Note: the PDK is modified. The flow below ran on ASAP7 with modified .lib files, in which the cells' delays, pin capacitances and power were randomly rescaled. The results are therefore not those of the original ASAP7. The other PDK files (.lef, .gds, wire RC) are unchanged.

===== config.mk =====
export PLATFORM = asap7
export DESIGN_NAME = btn_step_counter
export DESIGN_NICKNAME = d
export VERILOG_FILES = /design/src/rtl/btn_pkg.sv /design/src/rtl/seg7_hex_decoder.sv /design/src/rtl/btn_step_counter.sv
export SDC_FILE = /design/constraint.sdc
export NUM_CORES = 1
export LEC_CHECK = 0
export BUFFER_PORTS_ARGS = -buffer_cell BUFx2_ASAP7_75t_R
export CORE_ASPECT_RATIO = 1.4
export CORE_UTILIZATION = 58
export CORNER = TC
export CTS_CLUSTER_DIAMETER = 8
export DETAILED_ROUTE_END_ITERATION = 16
export MAX_ROUTING_LAYER = M5
export PLACE_DENSITY = 0.84
export SYNTH_ARGS = -nofsm -noshare
export SYNTH_HDL_FRONTEND = slang
export SYNTH_SLANG_ARGS = --single-unit
export TC_NLDM_LIB_FILES = /design/modified/asap7sc7p5t_AO_RVT_TT_nldm_211120.lib /design/modified/asap7sc7p5t_INVBUF_RVT_TT_nldm_220122.lib /design/modified/asap7sc7p5t_OA_RVT_TT_nldm_211120.lib /design/modified/asap7sc7p5t_SIMPLE_RVT_TT_nldm_211120.lib /design/modified/asap7sc7p5t_SEQ_RVT_TT_nldm_220123.lib

===== constraint.sdc =====
# times in ps, capacitances in fF
create_clock -name CLKIN -period 510 [get_ports CLKIN]
set_clock_uncertainty 20 [all_clocks]
set_input_delay 76.5 -clock CLKIN [delete_from_list [all_inputs] [get_ports CLKIN]]
set_output_delay 76.5 -clock CLKIN [all_outputs]
set_load 10 [all_outputs]

===== src/rtl/btn_pkg.sv =====
// Shared definitions for the button step counter lab: FSM encoding,
// active-low 7-segment patterns and lockout counter sizing.
package btn_pkg;

    typedef enum logic [1:0] {
        IDLE     = 2'd0,
        HOLD     = 2'd1,
        WAIT_REL = 2'd2
    } state_e;

    // Segment order {g,f,e,d,c,b,a}; a 0 lights the segment.
    localparam logic [6:0] SEG_HEX [16] = '{
        7'b1000000,  // 0
        7'b1111001,  // 1
        7'b0100100,  // 2
        7'b0110000,  // 3
        7'b0011001,  // 4
        7'b0010010,  // 5
        7'b0000010,  // 6
        7'b1111000,  // 7
        7'b0000000,  // 8
        7'b0010000,  // 9
        7'b0001000,  // A
        7'b0000011,  // b
        7'b1000110,  // C
        7'b0100001,  // d
        7'b0000110,  // E
        7'b0001110   // F
    };

    function automatic int lock_width(input int cycles);
        return $clog2(cycles + 1);
    endfunction

endpackage


===== src/rtl/seg7_hex_decoder.sv =====
// Combinational hex digit to active-low 7-segment decoder, shared by the
// display labs.
module seg7_hex_decoder
    import btn_pkg::*;
(
    input  logic [3:0] hex_i,
    output logic [6:0] seg_o
);

    assign seg_o = SEG_HEX[hex_i];

endmodule


===== src/rtl/btn_step_counter.sv =====
// Steps a modulo-MOD up/down counter once per qualified press of an
// already-debounced button, with press lockout and release qualification.
module btn_step_counter
    import btn_pkg::*;
#(
    parameter int MOD            = 10,
    parameter int LOCKOUT_CYCLES = 4
) (
    input  logic       CLKIN,
    input  logic       RESET,
    input  logic       BTN,
    input  logic       EN,
    input  logic       UP,
    output logic       PRESS,
    output logic       CARRY,
    output logic [3:0] COUNT,
    output logic [6:0] SEG
);

    localparam int                LOCK_W    = lock_width(LOCKOUT_CYCLES);
    localparam logic [3:0]        CNT_MAX   = 4'(MOD - 1);
    localparam logic [LOCK_W-1:0] LOCK_LOAD = LOCK_W'(LOCKOUT_CYCLES - 1);

    logic              s1_q;
    logic              s2_q;
    logic              prev_q;
    logic              rise;
    state_e            state_q;
    logic [LOCK_W-1:0] lock_q;
    logic [3:0]        count_q;
    logic [3:0]        count_d;
    logic              wrap;
    logic              press_q;
    logic              carry_q;

    assign rise = s2_q & ~prev_q;

    always_comb begin
        // NOTE: defaults first so every path assigns every output and no latch is inferred.
        wrap    = 1'b0;
        count_d = count_q;
        if (UP) begin
            wrap    = (count_q == CNT_MAX);
            count_d = wrap ? 4'd0 : count_q + 4'd1;
        end else begin
            wrap    = (count_q == 4'd0);
            count_d = wrap ? CNT_MAX : count_q - 4'd1;
        end
    end

    // Synchroniser flops reset high and the FSM starts in WAIT_REL, so a
    // button held through reset must be released before it can count.
    always_ff @(posedge CLKIN) begin
        // NOTE: non-blocking assignments so every flop samples pre-edge values.
        if (RESET) begin
            s1_q    <= 1'b1;
            s2_q    <= 1'b1;
            prev_q  <= 1'b1;
            state_q <= WAIT_REL;
            lock_q  <= '0;
            count_q <= 4'd0;
            press_q <= 1'b0;
            carry_q <= 1'b0;
        end else begin
            s1_q    <= BTN;
            s2_q    <= s1_q;
            prev_q  <= s2_q;
            press_q <= 1'b0;
            carry_q <= 1'b0;
            case (state_q)
                IDLE: begin
                    if (rise) begin
                        state_q <= HOLD;
                        lock_q  <= LOCK_LOAD;
                        press_q <= 1'b1;
                        if (EN) begin
                            count_q <= count_d;
                            carry_q <= wrap;
                        end
                    end
                end
                HOLD: begin
                    if (lock_q == '0) begin
                        state_q <= WAIT_REL;
                    end else begin
                        lock_q <= lock_q - LOCK_W'(1);
                    end
                end
                WAIT_REL: begin
                    if (!s2_q) begin
                        state_q <= IDLE;
                    end
                end
                default: state_q <= WAIT_REL;
            endcase
        end
    end

    assign PRESS = press_q;
    assign CARRY = carry_q;
    assign COUNT = count_q;

    seg7_hex_decoder u_seg (
        .hex_i (count_q),
        .seg_o (SEG)
    );

endmodule


===== asap7_excerpts/config.mk =====
# Excerpt of asap7/config.mk
# The design's config.mk overrides what is set with ?=.
export DONT_USE_CELLS          = *x1p*_ASAP7* *xp*_ASAP7*
export DONT_USE_CELLS          += SDF* ICG*
export PLACE_DENSITY ?= 0.60
export MIN_ROUTING_LAYER       ?= M2
export MIN_CLK_ROUTING_LAYER   ?= M4
export MAX_ROUTING_LAYER       ?= M7

===== asap7_excerpts/tech.lef =====
# Excerpt of asap7/lef/asap7_tech_1x_201209.lef
LAYER M2
  TYPE ROUTING ;
  DIRECTION HORIZONTAL ;
  WIDTH 0.018 ;
  PITCH 0.045 0.036 ;
END M2
LAYER M3
  TYPE ROUTING ;
  DIRECTION VERTICAL ;
  PITCH 0.036 ;
  WIDTH 0.018 ;
END M3
LAYER M4
  TYPE ROUTING ;
  DIRECTION HORIZONTAL ;
  PITCH 0.048 ;
  WIDTH 0.024 ;
END M4
LAYER M5
  TYPE ROUTING ;
  DIRECTION VERTICAL ;
  PITCH 0.048 ;
  WIDTH 0.024 ;
END M5
LAYER M6
  TYPE ROUTING ;
  DIRECTION HORIZONTAL ;
  PITCH 0.064 ;
  WIDTH 0.032 ;
END M6
LAYER M7
  TYPE ROUTING ;
  DIRECTION VERTICAL ;
  PITCH 0.064 ;
  WIDTH 0.032 ;
  TYPE ROUTING ;
  DIRECTION VERTICAL ;
END M7
# Excerpt of asap7/lef/asap7sc7p5t_28_R_1x_220121a.lef
SITE asap7sc7p5t
  CLASS CORE ;
  SIZE 0.054 BY 0.270 ;
END asap7sc7p5t

===== asap7_excerpts/setRC.tcl =====
# Excerpt of asap7/setRC.tcl
# Resistance in kohm and capacitance in fF, per um of wire. Final timing uses extracted values instead.
set_layer_rc -layer M2 -resistance 4.62311E-02 -capacitance 1.84542E-01
set_layer_rc -layer M3 -resistance 3.63251E-02 -capacitance 1.53955E-01
set_layer_rc -layer M4 -resistance 2.03083E-02 -capacitance 1.89434E-01
set_layer_rc -layer M5 -resistance 1.93005E-02 -capacitance 1.71593E-01
set_layer_rc -layer M6 -resistance 1.18619E-02 -capacitance 1.76146E-01
set_layer_rc -layer M7 -resistance 1.25311E-02 -capacitance 1.47030E-01
set_wire_rc -signal -resistance 3.23151E-02 -capacitance 1.73323E-01
set_wire_rc -clock -resistance 5.13971E-02 -capacitance 1.44549E-01

===== asap7_excerpts/modified/cells.lib =====
/* Modified .lib (not the original ASAP7 values) */
/* Excerpt of the modified library that the flow read. It holds, for a selection of cell families,
   the type with the most instances after synthesis. It also covers part of the worst setup path
   after synthesis. Delay tables are given for some arcs of that path, cut to the rows and columns
   near its slews and loads. Of an arc's conditions, only those that set its delay on the path are
   kept. Further tables are examples, with their first few index points only. Units and nominal
   conditions, the same in each file, are given once. Everything else is left out. */
/* /design/modified/asap7sc7p5t_AO_RVT_TT_nldm_211120.lib (modified) */
library (asap7sc7p5t_AO_RVT_TT_nldm_211120) {
  delay_model : table_lookup;
  capacitive_load_unit (1,ff);
  leakage_power_unit : "1pW";
  time_unit : "1ps";
  voltage_unit : "1V";
  input_threshold_pct_fall : 50;
  input_threshold_pct_rise : 50;
  nom_voltage : 0.7;
  output_threshold_pct_fall : 50;
  output_threshold_pct_rise : 50;
  slew_lower_threshold_pct_fall : 10;
  slew_lower_threshold_pct_rise : 10;
  slew_upper_threshold_pct_fall : 90;
  slew_upper_threshold_pct_rise : 90;
  lu_table_template (delay_template_7x7_x1) {
    variable_1 : input_net_transition;
    variable_2 : total_output_net_capacitance;
  }
  power_lut_template (power_template_7x7_x1) {
    variable_1 : input_transition_time;
    variable_2 : total_output_net_capacitance;
  }
  cell (AO21x1_ASAP7_75t_R) {
    area : 0.08748;
    leakage_power () {
      value : 77.6531;
    }
    pin (Y) {
      direction : output;
      function : "(A1 * A2) + (B)";
      internal_power () {
        related_pin : "B";
        when : "(!A1 * !A2)";
        rise_power (power_template_7x7_x1) {
          index_1 ("5, 10, 20");
          index_2 ("0.72, 1.44, 2.88");
          values ( \
            "0.0808576, 0.0841008, 0.086756", \
            "0.0775296, 0.0805896, 0.0833424", \
            "0.0742688, 0.0768478, 0.0803216" \
          );
        }
      }
    }
    pin (A1) {
      direction : input;
      capacitance : 0.583826;
    }
    pin (A2) {
      direction : input;
      capacitance : 0.598521;
    }
    pin (B) {
      direction : input;
      capacitance : 0.599274;
    }
  }
  cell (AO22x1_ASAP7_75t_R) {
    area : 0.13122;
    pin (Y) {
      direction : output;
      function : "(A1 * A2) + (B1 * B2)";
      timing () {
        related_pin : "B1";
        timing_sense : positive_unate;
        timing_type : combinational;
        when : "(!A1 * A2 * B2)";
        cell_fall (delay_template_7x7_x1) {
          index_1 ("5, 10, 20");
          index_2 ("5.76, 11.52");
          values ( \
            "36.1949, 51.9221", \
            "37.3226, 53.0536", \
            "40.0547, 55.7911" \
          );
        }
      }
    }
    pin (A1) {
      direction : input;
      capacitance : 0.39195;
    }
    pin (A2) {
      direction : input;
      capacitance : 0.429005;
    }
    pin (B1) {
      direction : input;
      capacitance : 0.416779;
    }
    pin (B2) {
      direction : input;
      capacitance : 0.444614;
    }
  }
}
/* /design/modified/asap7sc7p5t_INVBUF_RVT_TT_nldm_220122.lib (modified) */
library (asap7sc7p5t_INVBUF_RVT_TT_nldm_211120) {
  lu_table_template (delay_template_7x7_x1) {
    variable_1 : input_net_transition;
    variable_2 : total_output_net_capacitance;
  }
  cell (BUFx6f_ASAP7_75t_R) {
    area : 0.1458;
    leakage_power () {
      value : 380.623;
    }
    pin (Y) {
      direction : output;
      function : "A";
      timing () {
        related_pin : "A";
        timing_sense : positive_unate;
        timing_type : combinational;
        cell_rise (delay_template_7x7_x1) {
          index_1 ("5, 10");
          index_2 ("2.88, 5.76, 11.52");
          values ( \
            "16.8922, 19.677, 24.5673", \
            "18.8829, 21.6619, 26.5592" \
          );
        }
      }
    }
    pin (A) {
      direction : input;
      capacitance : 1.27504;
    }
  }
  cell (INVx1_ASAP7_75t_R) {
    area : 0.04374;
    leakage_power () {
      value : 26.091;
    }
    pin (Y) {
      direction : output;
      function : "!A";
      timing () {
        related_pin : "A";
        timing_sense : negative_unate;
        timing_type : combinational;
        cell_rise (delay_template_7x7_x1) {
          index_1 ("20, 40, 80");
          index_2 ("11.52, 23.04");
          values ( \
            "47.3359, 86.4352", \
            "53.7612, 92.7063", \
            "67.0398, 105.806" \
          );
        }
      }
    }
    pin (A) {
      direction : input;
      capacitance : 0.576533;
    }
  }
}
/* /design/modified/asap7sc7p5t_OA_RVT_TT_nldm_211120.lib (modified) */
library (asap7sc7p5t_OA_RVT_TT_nldm_211120) {
  lu_table_template (delay_template_7x7_x1) {
    variable_1 : input_net_transition;
    variable_2 : total_output_net_capacitance;
  }
  cell (OA211x2_ASAP7_75t_R) {
    area : 0.11664;
    leakage_power () {
      value : 99.821;
    }
    pin (Y) {
      direction : output;
      function : "(A1 * B * C) + (A2 * B * C)";
      timing () {
        related_pin : "A1";
        timing_sense : positive_unate;
        timing_type : combinational;
        cell_rise (delay_template_7x7_x1) {
          index_1 ("5, 10, 20");
          index_2 ("1.44, 2.88");
          values ( \
            "16.411, 19.0227", \
            "17.29, 19.905", \
            "19.2207, 21.8263" \
          );
        }
      }
    }
    pin (A1) {
      direction : input;
      capacitance : 0.629639;
    }
    pin (A2) {
      direction : input;
      capacitance : 0.666811;
    }
    pin (B) {
      direction : input;
      capacitance : 0.508017;
    }
    pin (C) {
      direction : input;
      capacitance : 0.521746;
    }
  }
}
/* /design/modified/asap7sc7p5t_SIMPLE_RVT_TT_nldm_211120.lib (modified) */
library (asap7sc7p5t_SIMPLE_RVT_TT_nldm_211120) {
  lu_table_template (delay_template_7x7_x1) {
    variable_1 : input_net_transition;
    variable_2 : total_output_net_capacitance;
  }
  power_lut_template (power_template_7x7_x1) {
    variable_1 : input_transition_time;
    variable_2 : total_output_net_capacitance;
  }
  cell (AND3x1_ASAP7_75t_R) {
    area : 0.08748;
    leakage_power () {
      value : 63.4788;
    }
    pin (Y) {
      direction : output;
      function : "(A * B * C)";
      timing () {
        related_pin : "A";
        timing_sense : positive_unate;
        timing_type : combinational;
        cell_rise (delay_template_7x7_x1) {
          index_1 ("5, 10, 20");
          index_2 ("0.72, 1.44, 2.88");
          values ( \
            "13.361, 15.6682, 19.6141", \
            "14.1514, 16.4875, 20.388", \
            "15.8997, 18.1687, 22.1076" \
          );
        }
      }
      internal_power () {
        related_pin : "C";
        rise_power (power_template_7x7_x1) {
          index_1 ("5, 10");
          index_2 ("0.72, 1.44, 2.88");
          values ( \
            "0.118264, 0.123423, 0.128968", \
            "0.114375, 0.119298, 0.124876" \
          );
        }
      }
    }
    pin (A) {
      direction : input;
      capacitance : 0.654628;
    }
    pin (B) {
      direction : input;
      capacitance : 0.613847;
    }
    pin (C) {
      direction : input;
      capacitance : 0.613042;
    }
  }
  cell (NAND2x1_ASAP7_75t_R) {
    area : 0.08748;
    leakage_power () {
      value : 82.112;
    }
    pin (Y) {
      direction : output;
      function : "(!A) + (!B)";
      timing () {
        related_pin : "A";
        timing_sense : negative_unate;
        timing_type : combinational;
        cell_rise (delay_template_7x7_x1) {
          index_1 ("5, 10, 20");
          index_2 ("0.72, 1.44");
          values ( \
            "6.95266, 8.93867", \
            "8.10197, 10.1532", \
            "10.553, 12.5655" \
          );
        }
      }
    }
    pin (A) {
      direction : input;
      capacitance : 1.109;
    }
    pin (B) {
      direction : input;
      capacitance : 1.10917;
    }
  }
  cell (NOR2x1_ASAP7_75t_R) {
    area : 0.08748;
    leakage_power () {
      value : 76.3184;
    }
    pin (Y) {
      direction : output;
      function : "(!A * !B)";
      timing () {
        related_pin : "A";
        timing_sense : negative_unate;
        timing_type : combinational;
        cell_rise (delay_template_7x7_x1) {
          index_1 ("5, 10, 20");
          index_2 ("0.72, 1.44");
          values ( \
            "10.1608, 13.2324", \
            "11.8069, 14.9027", \
            "14.4205, 17.8654" \
          );
        }
      }
    }
    pin (A) {
      direction : input;
      capacitance : 0.951292;
    }
    pin (B) {
      direction : input;
      capacitance : 0.966321;
    }
  }
  cell (OR3x1_ASAP7_75t_R) {
    area : 0.08748;
    leakage_power () {
      value : 54.3326;
    }
    pin (Y) {
      direction : output;
      function : "(A) + (B) + (C)";
      timing () {
        related_pin : "A";
        timing_sense : positive_unate;
        timing_type : combinational;
        cell_rise (delay_template_7x7_x1) {
          index_1 ("5, 10");
          index_2 ("0.72, 1.44, 2.88");
          values ( \
            "11.9742, 14.7285, 19.9626", \
            "13.4824, 16.2314, 21.4738" \
          );
        }
      }
    }
    pin (A) {
      direction : input;
      capacitance : 0.804452;
    }
    pin (B) {
      direction : input;
      capacitance : 0.752164;
    }
    pin (C) {
      direction : input;
      capacitance : 0.752553;
    }
  }
  cell (XNOR2x2_ASAP7_75t_R) {
    area : 0.16038;
    leakage_power () {
      value : 212.883;
    }
    pin (Y) {
      direction : output;
      function : "(A * B) + (!A * !B)";
      timing () {
        related_pin : "A";
        timing_sense : negative_unate;
        timing_type : combinational;
        when : "!B";
        cell_fall (delay_template_7x7_x1) {
          index_1 ("80, 160, 320");
          index_2 ("1.44, 2.88");
          values ( \
            "36.7966, 39.4657", \
            "43.558, 46.2348", \
            "52.7572, 55.4489" \
          );
        }
      }
    }
    pin (A) {
      direction : input;
      capacitance : 1.03101;
    }
    pin (B) {
      direction : input;
      capacitance : 0.996769;
    }
  }
}
/* /design/modified/asap7sc7p5t_SEQ_RVT_TT_nldm_220123.lib (modified) */
library (asap7sc7p5t_SEQ_RVT_TT_nldm_220123) {
  lu_table_template (delay_template_7x7) {
    variable_1 : input_net_transition;
    variable_2 : total_output_net_capacitance;
  }
  power_lut_template (passive_power_template_7x1) {
    variable_1 : input_transition_time;
  }
  cell (DFFHQNx1_ASAP7_75t_R) {
    area : 0.2916;
    leakage_power () {
      value : 192.979;
    }
    pin (QN) {
      direction : output;
      function : "IQN";
      timing () {
        related_pin : "CLK";
        timing_sense : non_unate;
        timing_type : rising_edge;
        cell_fall (delay_template_7x7) {
          index_1 ("5, 10");
          index_2 ("2.88, 5.76, 11.52");
          values ( \
            "67.1972, 81.3632, 104.883", \
            "69.1787, 83.3452, 106.859" \
          );
        }
      }
    }
    pin (CLK) {
      direction : input;
      capacitance : 0.460494;
      internal_power () {
        when : "(!D * !QN)";
        fall_power (passive_power_template_7x1) {
          index_1 ("5, 10");
          values ( \
            "0.378732, 0.376467" \
          );
        }
      }
    }
    pin (D) {
      direction : input;
      capacitance : 0.542057;
    }
    ff (IQN,IQNN) {
      clocked_on : "CLK";
      next_state : "!D";
    }
  }
}

# results with the modified .lib
== Use of the excerpt's cells after synthesis ==
{| class="wikitable"
|+ Cells by type
! cell type !! number !! area (um^2)
|-
| AO21x1 || 17 || 1.487
|-
| DFFHQNx1 || 14 || 4.082
|-
| INVx1 || 11 || 0.481
|-
| AND3x1 || 8 || 0.700
|-
| NAND2x1 || 8 || 0.700
|-
| OR3x1 || 8 || 0.700
|-
| OA211x2 || 5 || 0.583
|-
| XNOR2x2 || 4 || 0.642
|-
| BUFx6f || 3 || 0.437
|-
| NOR2x1 || 3 || 0.262
|-
| AO22x1 || 1 || 0.131
|-
| other types (16) || 33 || 3.412
|-
| total || 115 || 13.618
|}

== Worst setup path after synthesis, arc by arc ==
No wires, ideal clock.

* Path type: register -> output
* Launch clock arrival: 0.0 ps

{| class="wikitable"
|+ Arc by arc
! cell type !! arc !! edges !! input transition (ps) !! load (fF) !! arc delay (ps)
|-
| DFFHQNx1 || CLK -> QN || rise -> fall || 0.0 || 4.21 || 71.8
|-
| INVx1 || A -> Y || fall -> rise || 49.4 || 13.59 || 63.9
|-
| XNOR2x2 || A -> Y || rise -> fall || 105.7 || 0.41 || 37.1
|-
| AO22x1 || B1 -> Y || fall -> fall || 7.5 || 10.00 || 48.3
|}

* Arrival time: 221.0 ps
* Required time: 413.5 ps
* Slack: 192.5 ps

# results with the modified .lib
==> results.py <==
metrics = {
    "sta": {
        "finalSetupTns_ps": 0,
        "finalMaxSlewViolations": 0,
        "fmax_mhz": 2350,
        "setup_viol_count_final": 0,
        "grt_setup_unrepaired": "false",
        "fin_ws_ps": 84.8,
        "hold_viol_final": 0,
        "max_slew.worst_pin.slew_ps": 165,
        "slew_headroom": 0.485,
        "layout_min_cycle_time_ps": 425,
        "min_period_over_period": 0.834,
        "hold_slack_ps": 22.2,
    },
    "worst_setup_path": {
        "cp.buffers_inverters": 1,
        "endpoint_kind": "output pin",
        "path_delay_family": "flip-flops",
        "crit_path_frequent_cell": "AO21x1",
        "cp_max_fo": 18,
        "critPathKind": "reg2out",
        "slowest_delay_ps": 132,
        "critPathSlowestCell": "DFFHQNx1",
        "path_cells": "OR2x2 > NOR2x1 > AO21x1 > AO21x1 > BUFx2",
        "arrival_ps": 329,
        "critPathLaunchType": "flop",
        "crit_required_ps": 414,
    },
    "job": {
        "max_cap_violations": 0,
    },
    "cts": {
        "hold_buffers": 0,
        "cts_buffer_depth": 2,
        "cts_setup_buffers": 0,
        "numCtsBuffers": 3,
        "cts_sinks": 14,
        "cts.repair.resized": 0,
        "cts_root_buf": "BUFx2",
        "clk_latency_ps": 50,
        "htreeDepth": 1,
        "cts_tree": "done",
        "clk_pin_slew_worst_paths_ps": 29,
    },
    "die": {
        "core_um2": 21.9,
        "rows": 20,
        "die_h_um": 7.73,
        "dieWidth_um": 6.10,
        "io_pins": 18,
        "die-area_um2": 47.1,
        "initial_core_util": 0.623,
    },
    "finish": {
        "seq_area_um2": 4.08,
        "syn_to_final_growth_pct": 13.7,
        "most-common-layout-cells": "20 x BUFx2, 17 x AO21x1, 14 x DFFHQNx1",
        "multiInputGateArea_um2": 7.77,
        "fill_cells": 137,
        "nets": 135,
        "drive_gt1_frac": 0.364,
        "final_area_um2": 15.5,
        "mostFrequentLayoutCell": "BUFx2",
        "diodes": 0,
    },
    "synthesis": {
        "yosysTopAreaCell": "DFFHQNx1",
        "syn-num-nets": 120,
        "yosysWarningCount": 1,
        "ys_async_sr_fraction": 0,
        "synth.avg_cell_area_um2": 0.118,
        "syn_inst": 115,
        "synth.distinct_cells": 27,
        "ys_seq_elements": 14,
        "synth_area_leaders": "DFFHQNx1 30%, AO21x1 11%, AND3x1 5.1%",
        "yosysTopAreaCellShare": 0.300,
        "ys_seq_area_frac": 0.300,
        "synth.cell_area_um2": 13.6,
        "synth_ff_type": "DFFHQNx1",
    },
    "detailed_routing": {
        "drt_iter0_drc": 56,
        "drt_wl_total_um": 225,
        "m4_length_um": 20,
        "detail-route-antenna-nets": 0,
        "wl_m3_um": 121,
        "first_pass_iters": 2,
        "drt-wirelength-per-cell_um": 1.33,
        "drc": 0,
        "wl_m2_um": 76,
        "post_drt_via_cell_ratio": 5.96,
        "via_count": 1008,
    },
    "run_status": {
        "status": "finished, final reports clean",
    },
    "global_route": {
        "grt_max_degree": 19,
        "grt_pass1_vias": 956,
        "grt_pass1_wl_um": 392,
        "grt-ovfl-total": 0,
        "grt_use_total": 0.0844,
    },
    "pwr": {
        "pwr_density_cell_nw_per_um2": 2970,
        "cellLeakagePower_nw": 11.9,
        "peakVddDrop_mv": 1.18,
    },
    "placement": {
        "place_ws_ps": 146,
        "gp_congestion": 0.529,
        "placed_area_um2": 15.1,
        "dpl.hpwl_um": 176,
        "portBuffers": 17,
    },
    "worst_hold_path": {
        "min_path_type": "in2reg",
    },
}
-- state kept, by name, summed over array words and instances (netlist names) --
name and cells:
COUNT 4, s2_q 1, PRESS 1, state_q 2
prev_q 1, s1_q 1, lock_q 3, CARRY 1
-- per-stage QoR --
step,instances,total power [W],utilization
5_1_grt,169,0.0000476,0.708
6_report,169,0.0000459,0.708
3_5_place_dp,165,0.0000275,0.690
2_1_floorplan,115,0.0000267,-
4_1_cts,169,0.0000461,0.708
3_3_place_gp,165,0.0000275,0.690
-- routing by layer --
metal | global-route usage | share of wire
M2 | 0.123 | 0.34
M3 | 0.144 | 0.54
M4 | 0.0216 | 0.089
M5 | 0.0237 | 0.027
M6 | - | 0
M7 | - | 0
-- synth_stat cells (4+ instances only) --
library cell and instances:
NAND2x1 8, XNOR2x2 4, OR2x2 5, OR3x1 8, AND3x1 8, DFFHQNx1 14, OA211x2 5, INVx1 11
AO21x1 17, AND2x2 6
-- power breakdown --
group | internal, W | total (W) | leakage (nW) | switching (W)
sequential | 0.0000216 | 0.0000222 | 2.57 | 0.000000558
clock | 0.00000878 | 0.0000194 | 0.412 | 0.0000106
combinational | 0.00000158 | 0.00000442 | 8.93 | 0.00000283
total | 0.0000320 | 0.0000459 | 11.9 | 0.0000140
-- worst reg2reg max path, delay by kind of cell, from the launching register on --
kind / cells / stage delay, ps
DFF: 1 / 116
and+or+nand+nor: 3 / 72
buffers and inverters: 1 / 58
AOI/OAI and AO/OA: 1 / 12
-- layout make-up --
| cell class | instances | area share |
|---|---|---|
| Multi-Input combinational cell | 79 | 0.502 |
| Sequential cell | 14 | 0.264 |
| Timing Repair Buffer | 18 | 0.0857 |
| Tap cell | 40 | 0.0753 |
| Inverter | 14 | 0.0480 |
| Clock buffer | 4 | 0.0254 |
-- cells by family after synthesis --
kind of cell           after synthesis  share of synthesized area
AO/OA/AOI/OAI                       30                      0.221
AND/OR/NAND/NOR                     45                      0.303
flip-flops                          14                      0.300
buffers and inverters               22                      0.130
XOR/XNOR                             4                     0.0471
-- worst paths after layout --
kind	slack [ps]	depth (start not counted)	startpoint	to
setup / recovery	85	5	COUNT[1]	SEG[6]
hold / removal	22	2	BTN	s1_q
setup reg to reg	223	5	COUNT[2]	COUNT[3]
hold reg to reg	27	1	s1_q	s2_q
Note: power is estimated with default switching activity, not from simulation.
